--- config.mk ---
export PLATFORM = asap7
export DESIGN_NAME = multicycle_control_fsm
export DESIGN_NICKNAME = d
export VERILOG_FILES = /design/src/rtl/ctrl_pkg.sv /design/src/rtl/opcode_classifier.sv /design/src/rtl/multicycle_control_fsm.sv
export SDC_FILE = /design/constraint.sdc
export NUM_CORES = 1
export LEC_CHECK = 0
export BUFFER_PORTS_ARGS = -buffer_cell BUFx2_ASAP7_75t_R
export CAP_MARGIN = 10
export CORE_MARGIN = 3
export CORE_UTILIZATION = 25
export CORNER = BC
export CTS_BUF_LIST = BUFx4_ASAP7_75t_R
export CTS_CLUSTER_SIZE = 40
export DETAILED_ROUTE_END_ITERATION = 8
export PLACE_DENSITY = 0.48
export SETUP_SLACK_MARGIN = 30.0
export SYNTH_ARGS = -nofsm -noshare
export SYNTH_HDL_FRONTEND = slang
export SYNTH_SLANG_ARGS = --single-unit
--- constraint.sdc ---
# times in ps, capacitances in fF
create_clock -name clk -period 630 [get_ports clk]
set_input_delay 63 -clock clk [delete_from_list [all_inputs] [get_ports clk]]
set_output_delay 63 -clock clk [all_outputs]
set_load 1 [all_outputs]
--- src/rtl/ctrl_pkg.sv ---
// Shared types and constants for the multicycle control unit: state encoding,
// opcode values, opcode class fields and the decoded-class bundle.
package ctrl_pkg;

  typedef enum logic [2:0] {
    S_IDLE   = 3'd0,
    S_FETCH  = 3'd1,
    S_DECODE = 3'd2,
    S_EXEC   = 3'd3,
    S_MEM    = 3'd4,
    S_WB     = 3'd5,
    S_HALT   = 3'd6
  } state_e;

  // The class field sits in the top two opcode bits.
  localparam int CLS_HI = 4;
  localparam int CLS_LO = 3;
  localparam logic [1:0] CLS_R = 2'b00;
  localparam logic [1:0] CLS_I = 2'b01;

  localparam logic [4:0] OP_LOAD  = 5'b10000;
  localparam logic [4:0] OP_STORE = 5'b10001;
  localparam logic [4:0] OP_BEQ   = 5'b11000;
  localparam logic [4:0] OP_JUMP  = 5'b11001;
  localparam logic [4:0] OP_HALT  = 5'b11111;

  typedef struct packed {
    logic is_r;
    logic is_i;
    logic is_ld;
    logic is_st;
    logic is_beq;
    logic is_jmp;
    logic is_halt;
    logic is_illegal;
  } op_class_t;

endpackage

--- src/rtl/opcode_classifier.sv ---
// Combinational one-hot classification of a 5-bit OpFn into instruction classes.
module opcode_classifier
  import ctrl_pkg::*;
(
  input  logic [4:0] op,
  output op_class_t  cls
);

  always_comb begin
    cls = '0;
    if (op[CLS_HI:CLS_LO] == CLS_R)      cls.is_r       = 1'b1;
    else if (op[CLS_HI:CLS_LO] == CLS_I) cls.is_i       = 1'b1;
    else if (op == OP_LOAD)              cls.is_ld      = 1'b1;
    else if (op == OP_STORE)             cls.is_st      = 1'b1;
    else if (op == OP_BEQ)               cls.is_beq     = 1'b1;
    else if (op == OP_JUMP)              cls.is_jmp     = 1'b1;
    else if (op == OP_HALT)              cls.is_halt    = 1'b1;
    else                                 cls.is_illegal = 1'b1;
  end

endmodule

--- src/rtl/multicycle_control_fsm.sv ---
// Multicycle control sequencer: FETCH/DECODE/EXEC/MEM/WB strobes, run/halt
// control, sticky illegal-opcode flag and a retired-instruction counter.
module multicycle_control_fsm
  import ctrl_pkg::*;
#(
  parameter int         CNT_W   = 16,
  parameter logic [2:0] ALU_ADD = 3'b000,
  parameter logic [2:0] ALU_SUB = 3'b001
) (
  input  logic             clk,
  input  logic             rst,
  input  logic             run,
  input  logic [4:0]       OpFn,
  input  logic             alubeq,
  output logic             NIA,
  output logic             RegDst,
  output logic             RegWrite,
  output logic             ALUSrc,
  output logic [2:0]       ALUFn,
  output logic             MemWrite,
  output logic             MemRead,
  output logic             MemToReg,
  output logic             branch_taken,
  output logic             illegal,
  output logic             halted,
  output logic [CNT_W-1:0] retired,
  output logic [2:0]       dbg_state
);

  state_e            state_q, state_d, after_instr;
  logic [4:0]        op_q, op_d, op_sel;
  logic              illegal_q, illegal_d;
  logic              run_q, run_d;
  logic [CNT_W-1:0]  retired_q, retired_d;
  op_class_t         cls;

  // DECODE looks at the live opcode; every later state uses the latched copy.
  assign op_sel = (state_q == S_DECODE) ? OpFn : op_q;

  opcode_classifier u_classifier (
    .op  (op_sel),
    .cls (cls)
  );

  always_comb begin
    state_d      = state_q;
    op_d         = op_q;
    illegal_d    = illegal_q;
    run_d        = run;
    NIA          = 1'b0;
    RegDst       = 1'b0;
    RegWrite     = 1'b0;
    ALUSrc       = 1'b0;
    ALUFn        = 3'b000;
    MemWrite     = 1'b0;
    MemRead      = 1'b0;
    MemToReg     = 1'b0;
    branch_taken = 1'b0;
    after_instr  = run ? S_FETCH : S_IDLE;

    unique case (state_q)
      S_IDLE:  if (run) state_d = S_FETCH;
      S_FETCH: state_d = S_DECODE;
      S_DECODE: begin
        if (cls.is_r || cls.is_i) begin
          ALUFn  = op_sel[2:0];
          ALUSrc = cls.is_i;
          RegDst = cls.is_r;
        end
        if (cls.is_halt) begin
          state_d = S_HALT;
        end else begin
          state_d = S_EXEC;
          op_d    = OpFn;
        end
      end
      S_EXEC: begin
        if (cls.is_r || cls.is_i) begin
          ALUFn   = op_sel[2:0];
          ALUSrc  = cls.is_i;
          RegDst  = cls.is_r;
          state_d = S_WB;
        end else if (cls.is_ld || cls.is_st) begin
          ALUFn   = ALU_ADD;
          ALUSrc  = 1'b1;
          state_d = S_MEM;
        end else if (cls.is_beq) begin
          ALUFn        = ALU_SUB;
          NIA          = 1'b1;
          branch_taken = alubeq;
          state_d      = after_instr;
        end else if (cls.is_jmp) begin
          NIA          = 1'b1;
          branch_taken = 1'b1;
          state_d      = after_instr;
        end else if (cls.is_illegal) begin
          NIA       = 1'b1;
          illegal_d = 1'b1;
          state_d   = after_instr;
        end else begin
          state_d = after_instr;
        end
      end
      S_MEM: begin
        // Address stays on the ALU while memory is accessed.
        ALUFn  = ALU_ADD;
        ALUSrc = 1'b1;
        if (cls.is_ld) begin
          MemRead = 1'b1;
          state_d = S_WB;
        end else begin
          MemWrite = 1'b1;
          NIA      = 1'b1;
          state_d  = after_instr;
        end
      end
      S_WB: begin
        RegWrite = 1'b1;
        NIA      = 1'b1;
        state_d  = after_instr;
        if (cls.is_ld) begin
          MemRead  = 1'b1;
          MemToReg = 1'b1;
        end else begin
          ALUFn  = op_sel[2:0];
          ALUSrc = cls.is_i;
          RegDst = cls.is_r;
        end
      end
      // Only a fresh run edge restarts; the PC still points at the HALT word.
      S_HALT:  if (run && !run_q) state_d = S_FETCH;
      default: state_d = S_IDLE;
    endcase

    retired_d = retired_q + CNT_W'(NIA);
  end

  always_ff @(posedge clk or posedge rst) begin
    if (rst) begin
      state_q   <= S_IDLE;
      op_q      <= '0;
      illegal_q <= 1'b0;
      run_q     <= 1'b0;
      retired_q <= '0;
    end else begin
      state_q   <= state_d;
      op_q      <= op_d;
      illegal_q <= illegal_d;
      run_q     <= run_d;
      retired_q <= retired_d;
    end
  end

  assign illegal   = illegal_q;
  assign halted    = (state_q == S_HALT);
  assign retired   = retired_q;
  assign dbg_state = state_q;

endmodule
==> results of run 1 <==
==> worst max-delay path by stage <==
| stage | start | end | slack, ps |
|---|---|---|---|
| after floorplan | dbg_state[1]$_DFFE_PP0P_ | NIA | 368 |
| after global routing | dbg_state[2]$_DFFE_PP0P_ | ALUFn[0] | 247 |
| after CTS | dbg_state[2]$_DFFE_PP0P_ | ALUFn[0] | 259 |
| final | dbg_state[2]$_DFFE_PP0P_ | ALUFn[0] | 258 |
| after global placement | dbg_state[2]$_DFFE_PP0P_ | ALUFn[0] | 310 |
| after detailed placement | dbg_state[2]$_DFFE_PP0P_ | ALUFn[0] | 307 |
==> cells in the mapped netlist, drive strengths merged <==
library cell	count	area [µm²]
INV	30	1.400
DFFASRHQN	26	9.856
OR4	15	1.531
XNOR2	14	2.333
AO21	10	0.8894
AND2	9	0.7873
AND3	9	0.8019
NAND2	9	0.7873
OR3	9	0.7873
BUF	7	0.6853
OA21	7	0.7144
OA211	6	0.6998
OR5	6	0.6998
OAI21	5	0.5832
AND4	4	0.4082
AOI21	3	0.3499
OR2	2	0.1750
AND5	1	0.1166
AO221	1	0.1458
AO22	1	0.1312
AO31	1	0.2333
AO32	1	0.1166
AOI221	1	0.2041
NOR2	1	0.08748
TIEHI	1	0.04374
XOR2	1	0.1604
==> power breakdown <==
part	switching, mW	internal, mW	leakage [nW]	total [mW]
Clock	0.0206	0.0124	0.277	0.0331
Combinational	0.118	0.127	12.8	0.245
Sequential	0.0435	0.106	3.21	0.150
Total	0.182	0.246	16.3	0.428
==> cells in the final DEF (no fill, tap or decap) <==
cell and count:
AND2x2 9, AND3x1 8, AND3x2 1, AND4x1 4, AND5x1 1, AO21x1 9, AO21x2 1, AO221x1 1
AO22x1 1, AO31x2 1, AO32x1 1, AOI21x1 3, AOI221x1 1, BUFx2 40, BUFx4 3, DFFASRHQNx1 26
INVx1 27, INVx2 1, INVx3 2, INVx4 1, NAND2x1 9, NOR2x1 1, OA211x2 6, OA21x2 7
OAI21x1 5, OR2x2 2, OR3x1 9, OR4x1 15, OR5x1 6, TIEHIx1 26, XNOR2x1 6, XNOR2x2 8
XOR2x2 1
==> routing by layer <==
metal | wire, µm | share of wire
M5 | 41 | 0.065
M4 | 57 | 0.090
M6 | 0 | 0
M3 | 298 | 0.47
M7 | 0 | 0
M2 | 235 | 0.37
==> cells by family (layout without fill, tap and decap cells) <==
group                     after synthesis  after routing
AOI/OAI and AO/OA                      36             36
xor gates and xnor gates               15             15
buffers and inverters                  37             74
DFF                                    26             26
other                                   1             26
and+or+nand+nor                        65             65
==> sequential cells by signal (all words and copies together), names as in the netlist <==
name	flops
retired	16
op_q	5
dbg_state	3
illegal	1
run_q	1
==> stage by stage <==
stage / hold WS (ps) / util / cell area [µm²] / setup WS [ps] / std cells
after CTS: 22.31 / 0.3263 / 30.47 / 259.5 / 312
after floorplan: 35.93 / - / 25.82 / 368.3 / 205
after detailed placement: 37.38 / 0.3222 / 30.09 / 306.9 / 308
after global placement: 37.82 / 0.3222 / 30.09 / 310.0 / 308
final: 22.95 / 0.3263 / 30.47 / 258.4 / 312
after global routing: 21.71 / 0.3263 / 30.47 / 247.2 / 312
==> cell type report <==
cell class                 count  area share
tie                           26     0.03732
tap                           70     0.06699
multi-input combinational    116      0.4182
inverter                      30     0.04593
sequential                    26      0.3234
clock inverter                 1    0.002392
clock buffer                   3     0.01005
timing repair buffer          40     0.09569
==> impl_metrics.yaml, run 1 <==
run_status:
  outcome: "completed"
routing:
  vias: 1900
  antenna_left: 0
  route.detailed.drc: 0
  wirelength_um: 633
  viasPerCell: 6.090
  drtIter0Drc: 54
  dr.pass1.iters: 2
  wl_per_cell_um: 2.029
sta:
  setup_viol: 0
  max_freq_mhz: 2691
  fin_crit_ps: 371.6
  final.period_utilization: 0.5898
  slew_viol_final: 0
  finalHoldViolCount: 0
  slew_headroom: 0.4634
  tightest_slew_ps: 171.7
  rsz0062_at_grt: "false"
  fin_worst_skew_ps: 2.619
  fin_tns_setup_ps: 0
grt:
  grt_pass1_wl_um: 962
  grt_pass1_vias: 1705
  gr-usage-m2: 0.06424
  grt_usage: 0.03000
  grt_max_degree: 27
  global_route.peak_usage_layer: "M2"
  grt.overflow.total: 0
  use_m3: 0.05644
  grt_use_m4: 0.01126
cts:
  cts-root-buf: "BUFx4"
  hold_buffers: 0
  cts.repair_timing.setup_buffer_count: 0
  cts_htree_levels: 1
  cts_buffers: 3
  cts_max_path_buffers: 2
  clock-sinks: 26
  cts_resized: 0
  cts.clk_slew.worst_paths_ps: 22
  clk_latency_ps: 42
  cts_tree: "built"
place:
  gp_congestion: 0.5535
  dpl.hpwl_um: 508.8
  io_buffer_count: 40
setup_path:
  cpMostUsedCell: "AND3x1"
  setup.worst_path.end_class: "primary output"
  worstSetupPathDepth: 8
  start_kind: "flop"
  crit_slowest_cell: "DFFASRHQNx1"
  timing.rr.start: "dbg_state[2]$_DFFE_PP0P_"
  cp.arrival_ps: 309
  critical_path.max_stage_delay_ps: 69
  crit_required_ps: 567
  r2r_setup_slack_ps: 317
  path_buf_inv: 3
  ff2ff_path_depth: 7
  cp_max_fo: 14
  worstSetupPathType: "flop to primary output"
  crit_family: "simple AND/OR/NAND/NOR gates"
  path_cells: "INVx2 > OR3x1 > AO21x2 > INVx1 > AND3x1 > AND3x1 > AO21x1 > BUFx2"
  timing.rr.end: "retired[4]$_DFF_PP0_"
final_layout:
  num-fill-cells: 483
  area_delta_synth_final_pct: 23.23
  seq_area_um2: 9.856
  multi_input_area_um2: 12.74
  drive_gt1_frac: 0.3430
  num-nets-final: 252
  n_antenna_cell: 0
floorplan:
  fp.dieH_um: 15.95
  ios: 41
  die_w_um: 15.95
  rows: 35
  coreArea_um2: 93.38
  dieArea_um2: 254.2
  start_util: 0.2648
pwr:
  ir_worst_vdd_v: 0.002602
  p_total_mw: 0.4280
  powerDensity_nw_per_um2: 14050
  p_leak_nw: 16.28
hold_path:
  hold_class: "input port to flop"
  hold_start: "run"
  whs_endpoint: "run_q$_DFF_PP0_"
  worst_hold_path.num_cells: 1
yosys:
  ys_ff_latch: 26
  synth_area_um2: 24.73
  syn_inst: 180
  synthSimpleGateAreaFrac: 0.2500
  synth_area_per_cell_um2: 0.1374
  synthAdderAreaFrac: 0
  synthXorXnorAreaFrac: 0.1008
  synth_comb_area_leader: "simple AND/OR/NAND/NOR gates"
  synth_compound_area_frac: 0.1645
  ys_seq_area_frac: 0.3986
  yosysWarnings: 1
  synth_cell_types: 34
job:
  maxCapViolCount: 0
No activity file was read; power rests on OpenSTA's default activity.
==> inputs of run 2 (changes only) <==
--- a/config.mk
+++ b/config.mk
@@ -13,7 +13,7 @@
 export CTS_BUF_LIST = BUFx4_ASAP7_75t_R
 export CTS_CLUSTER_SIZE = 40
 export DETAILED_ROUTE_END_ITERATION = 8
-export PLACE_DENSITY = 0.48
+export PLACE_DENSITY = 0.49
 export SETUP_SLACK_MARGIN = 30.0
 export SYNTH_ARGS = -nofsm -noshare
 export SYNTH_HDL_FRONTEND = slang
==> constraint.sdc (replaced) <==
# times in ps, capacitances in fF
create_clock -name clk -period 300 [get_ports clk]
set_input_delay 30 -clock clk [delete_from_list [all_inputs] [get_ports clk]]
set_output_delay 30 -clock clk [all_outputs]
set_load 1 [all_outputs]
==> run 2 against run 1 <==
  * Clock-buffer cell count stayed put
  * Final area is 8.5% higher
  * Utilization is 2.8 points higher
  * Total power is 140% higher
  * Critical path depth is 1 higher
  * Global-route usage hardly changed
  * Register-to-register slack worse by 280 ps
  * Worst hold slack worse by 18 ps
  * Critical endpoint is now retired[4]$_DFF_PP0_
==> impl_metrics.yaml, run 2 (synthesis results as in run 1) <==
run_status:
  outcome: "completed"
sta:
  max_freq_mhz: 3758
  tightest_slew_ps: 162.3
  fin_ws_ps: 33.89
  setup_viol: 0
  slew_viol_final: 0
  final.period_utilization: 0.8870
  slew_headroom: 0.4927
  fin_tns_setup_ps: 0
  finalHoldViolCount: 0
  fin_crit_ps: 266.1
  fin_worst_skew_ps: 3.487
  rsz0062_at_grt: "true"
  whs_ps: 4.476
grt:
  grt_max_degree: 27
  grt_pass1_wl_um: 972
  grt_usage: 0.03048
  grt.overflow.total: 0
  grt_pass1_vias: 1784
routing:
  wirelength_um: 662
  drtIter0Drc: 18
  route.detailed.drc: 0
  dr.pass1.iters: 4
  wl_per_cell_um: 1.959
  antenna_left: 0
  wl_m4_um: 50
  vias: 2045
  viasPerCell: 6.050
  m2_length_um: 245
  dr_wl_m3_um: 311
hold_path:
  worst_hold_path.num_cells: 2
  hold_start: "OpFn[2]"
  whs_endpoint: "op_q[2]$_DFFE_PP0P_"
  hold_class: "input port to flop"
final_layout:
  n_antenna_cell: 0
  largest_reg_flops: 16
  final_common_cell: "BUFx2"
  final_util: 0.3539
  layout_common_cells: "BUFx2 (40), INVx1 (27), DFFASRHQNx1 (26), TIEHIx1 (26), BUFx3 (22)"
  num-nets-final: 278
  drive_gt1_frac: 0.4216
  area_delta_synth_final_pct: 33.67
setup_path:
  setup.worst_path.end_class: "flop"
  worstSetupPathType: "flop to flop"
  crit_required_ps: 331
  r2r_setup_slack_ps: 34
  ff2ff_path_depth: 9
  timing.rr.end: "retired[4]$_DFF_PP0_"
  cp.arrival_ps: 297
  cp_max_fo: 16
  timing.rr.start: "dbg_state[1]$_DFFE_PP0P_"
  start_kind: "flop"
pwr:
  powerDensity_nw_per_um2: 30580
  p_total_mw: 1.011
  clkPwrFrac: 0.069
  switchingPower_mw: 0.4112
  ir_worst_vdd_v: 0.005636
  pwr-share-seq: 0.289
  swShare: 0.4068
  p_int_mw: 0.5996
  p_leak_nw: 18.77
  combPwrFrac: 0.642
place:
  preCtsSetupSlack_ps: 41.93
  dpl.hpwl_um: 512.1
  io_buffer_count: 40
  gp_congestion: 0.5585
cts:
  cts_tree: "built"
  cts-root-buf: "BUFx4"
  cts_buffers: 3
  clk_latency_ps: 43
  cts_max_path_buffers: 2
  cts_htree_levels: 1
  cts.clk_slew.worst_paths_ps: 22
  clock-sinks: 26
floorplan:
  ios: 41
  rows: 35
  dieArea_um2: 254.2
  coreArea_um2: 93.38
  start_util: 0.2648
  die_w_um: 15.95
  fp.dieH_um: 15.95
job:
  maxCapViolCount: 0
[run 2: layout make-up]
cell class / count / area, µm²
Inverter: 30 / 1.414
Fill cell: 497 / 60.33
Multi-Input combinational cell: 116 / 12.80
Sequential cell: 26 / 9.856
Tie cell: 26 / 1.137
Clock inverter: 1 / 0.07290
Tap cell: 70 / 2.041
Clock buffer: 3 / 0.3062
Timing Repair Buffer: 66 / 5.424
[run 2: power by group through the flow]
stage          clock network [mW]  registers (mW)  logic [mW]
2_1_floorplan                   0           0.285       0.452
3_3_place_gp                    0           0.300       0.561
3_5_place_dp                    0           0.300       0.560
4_1_cts                    0.0726           0.292       0.614
5_1_grt                    0.0759           0.299       0.681
6_report                   0.0698           0.292       0.649
[run 2: worst max path at each step]
stage / startpoint / to / slack [ps] / cells past startpoint
4_1_cts: dbg_state[1]$_DFFE_PP0P_ / NIA / 27 / 9
2_1_floorplan: dbg_state[1]$_DFFE_PP0P_ / retired[3]$_DFF_PP0_ / 62 / 8
5_1_grt: dbg_state[0]$_DFFE_PP0P_ / ALUFn[0] / 27 / 8
3_3_place_gp: dbg_state[0]$_DFFE_PP0P_ / retired[4]$_DFF_PP0_ / 44 / 7
6_report: dbg_state[1]$_DFFE_PP0P_ / retired[4]$_DFF_PP0_ / 34 / 9
3_5_place_dp: dbg_state[0]$_DFFE_PP0P_ / retired[4]$_DFF_PP0_ / 42 / 7
[run 2: worst max-delay path, cell delays in order, from the launching register on]
cell and delay [ps]:
DFFASRHQNx1 46, BUFx3 19, BUFx6f 14, OR4x1 34
OA21x2 20, AO221x1 23, OA21x2 16, BUFx3 23
OR5x1 36, XNOR2x2 21
[run 2: repair_timing]
action                                  CTS  global route
gates resized for setup                   3            10
pin swaps                                 2             5
endpoints found under the hold margin     1             0
hold buffers                              2             0
gates cloned                              0             0
setup buffers                            10             9
endpoints found under the setup margin    6            10
[run 2: metrics by stage]
stage          cells  cell area, µm²
2_1_floorplan    205           25.82
3_3_place_gp     313           30.53
3_5_place_dp     313           30.53
4_1_cts          329           32.06
5_1_grt          338           33.05
6_report         338           33.05
[run 2: metal layers]
layer / vias up / global-route usage / share of wire
M1: 768 / - / -
M2: 1136 / 0.06492 / 0.37
M3: 109 / 0.05857 / 0.47
M4: 32 / 0.008292 / 0.076
M5: 0 / 0.01684 / 0.082
M6: 0 / 0 / 0
M7: - / 0 / 0
==> inputs of run 3 (changes only) <==
--- a/config.mk
+++ b/config.mk
@@ -7,7 +7,6 @@
 export LEC_CHECK = 0
 export BUFFER_PORTS_ARGS = -buffer_cell BUFx2_ASAP7_75t_R
 export CAP_MARGIN = 10
-export CORE_MARGIN = 3
 export CORE_UTILIZATION = 25
 export CORNER = BC
 export CTS_BUF_LIST = BUFx4_ASAP7_75t_R
==> run 3 against run 2 <==
  * Maximum frequency decreased by 1.7%
  * Worst setup slack got worse by 4.5 ps
  * Global-route usage up 2.0 points
  * Register-to-register slack improved by 2 ps
  * Final area grew 1.5%
  * Clock power up 3.3%
  * Clock skew down 0.46 ps
  * Combinational power grew 3.1%
  * Total power is 2.2% higher
  * Via count rose by 1.7%
  * Die area shrank 44%
  * Largest cell class unchanged
==> impl_metrics.yaml, run 3 (synthesis results as in run 1) <==
run_status:
  outcome: "completed"
sta:
  tightest_slew_ps: 168.3
  rsz0062_at_grt: "true"
  setup_viol: 0
  slew_headroom: 0.4741
  slew_viol_final: 0
  fin_tns_setup_ps: 0
  finalHoldViolCount: 0
  fin_worst_skew_ps: 3.025
  max_freq_mhz: 3695
  final.period_utilization: 0.9021
  fin_crit_ps: 270.6
final_layout:
  num-nets-final: 281
  final_common_cell: "BUFx2"
  num-fill-cells: 492
  n_antenna_cell: 0
  drive_gt1_frac: 0.4354
  final_util: 0.3491
  area_delta_synth_final_pct: 35.61
  largest_reg_flops: 16
  layout_common_cells: "BUFx2 (39), INVx1 (26), DFFASRHQNx1 (26), TIEHIx1 (26), BUFx3 (24)"
setup_path:
  crit_slowest_cell: "DFFASRHQNx1"
  critical_path.max_stage_delay_ps: 46
  path_cells: "BUFx3 > INVx3 > AND4x2 > AO21x1 > AO221x1 > OA21x2 > INVx2 > BUFx3"
  worstSetupPathType: "flop to primary output"
  cpMostUsedCell: "BUFx3"
  start_kind: "flop"
  cp.arrival_ps: 241
  setup.worst_path.end_class: "primary output"
  crit_required_ps: 270
  cp_max_fo: 10
pwr:
  ir_worst_vdd_v: 0.005233
  p_leak_nw: 19.32
  powerDensity_nw_per_um2: 30800
cts:
  clock-sinks: 26
  cts_htree_levels: 1
  cts.clk_slew.worst_paths_ps: 23
  cts_buffers: 3
  cts_tree: "built"
  cts-root-buf: "BUFx4"
  clk_latency_ps: 42
  cts_max_path_buffers: 2
job:
  maxCapViolCount: 0
routing:
  route.detailed.drc: 0
  wl_m4_um: 42
  viasPerCell: 6.064
  vias: 2080
  drtIter0Drc: 49
  wl_per_cell_um: 1.764
  m2_length_um: 252
  wirelength_um: 605
  antenna_left: 0
  dr.pass1.iters: 4
  dr_wl_m3_um: 284
grt:
  grt_pass1_vias: 1871
  grt.overflow.total: 0
  grt_usage: 0.05054
  grt_pass1_wl_um: 915
  grt_max_degree: 27
floorplan:
  die_w_um: 11.95
  rows: 36
  fp.dieH_um: 11.95
  ios: 41
  start_util: 0.2574
  dieArea_um2: 142.7
  coreArea_um2: 96.05
place:
  gp_congestion: 0.5704
  io_buffer_count: 40
  dpl.hpwl_um: 419.3
hold_path:
  hold_class: "input port to flop"
-- run 3: cell types whose count changed in the layout (fill, tap and decap cells not counted), sizes merged --
cell  delta
BUF      +3
-- run 3: per-layer routing --
layer,track usage,vias to the layer above,share of wire
M1,-,775,-
M7,0,-,0
M4,0.01064,31,0.069
M6,0,0,0
M2,0.1268,1162,0.42
M5,0.01727,0,0.040
M3,0.09347,112,0.47
-- run 3: final cells by class --
type	instances	area, µm²	share of cell area
multi-input cells	116	12.82	0.3822
flip-flops and latches	26	9.856	0.2939
repair buffers	69	5.817	0.1735
well taps	72	2.100	0.06261
inverters	30	1.429	0.04261
tie cells	26	1.137	0.03391
clock buffers	3	0.3062	0.009130
clock inverters	1	0.07290	0.002174
-- run 3: final timing paths --
check	start	to	slack, ps	cells after the start
worst max register to register	dbg_state[1]$_DFFE_PP0P_	retired[4]$_DFF_PP0_	36	10
worst min register to register	illegal$_DFFE_PP0P_	illegal$_DFFE_PP0P_	40	1
worst max-delay path	dbg_state[1]$_DFFE_PP0P_	NIA	29	8
worst min-delay path	OpFn[1]	op_q[1]$_DFFE_PP0P_	5	2
max in group asynchronous	rst	retired[7]$_DFF_PP0_	247	2
min in group asynchronous	rst	op_q[3]$_DFFE_PP0P_	29	2
-- run 3: critical path, delay by kind of cell (launching register included) --
| family | cells | cell delay, ps |
|---|---|---|
| AOI/OAI and AO/OA | 3 | 67 |
| and+or+nand+nor | 1 | 34 |
| DFF | 1 | 46 |
| buffers and inverters | 4 | 50 |
-- run 3: stage by stage --
| step | instances | cell area [µm²] | hold WS, ps | worst slack, ps | total power, mW |
|---|---|---|---|---|---|
| 2_1_floorplan | 205 | 25.82 | 20.03 | 61.54 | 0.7362 |
| 3_3_place_gp | 314 | 30.50 | 35.70 | 37.19 | 0.8456 |
| 3_5_place_dp | 314 | 30.50 | 35.72 | 33.49 | 0.8459 |
| 4_1_cts | 331 | 32.16 | 4.239 | 30.00 | 0.9711 |
| 5_1_grt | 343 | 33.53 | 4.332 | 22.39 | 1.074 |
| 6_report | 343 | 33.53 | 4.618 | 29.37 | 1.033 |
-- run 3: repair_timing --
item                                    in CTS  in global routing
pin swaps                                    4                  6
hold endpoints to repair                     1                  0
setup buffers                               11                 11
gates resized for setup                      6                 12
endpoints found under the setup margin       8                  8
cloned                                       0                  1
hold buffers                                 2                  0
-- run 3: power by group --
part	internal, mW	switching, mW	leakage [nW]
clock network	0.0262	0.0459	0.277
registers	0.223	0.0690	3.21
logic	0.369	0.300	15.8
total	0.618	0.415	19.3
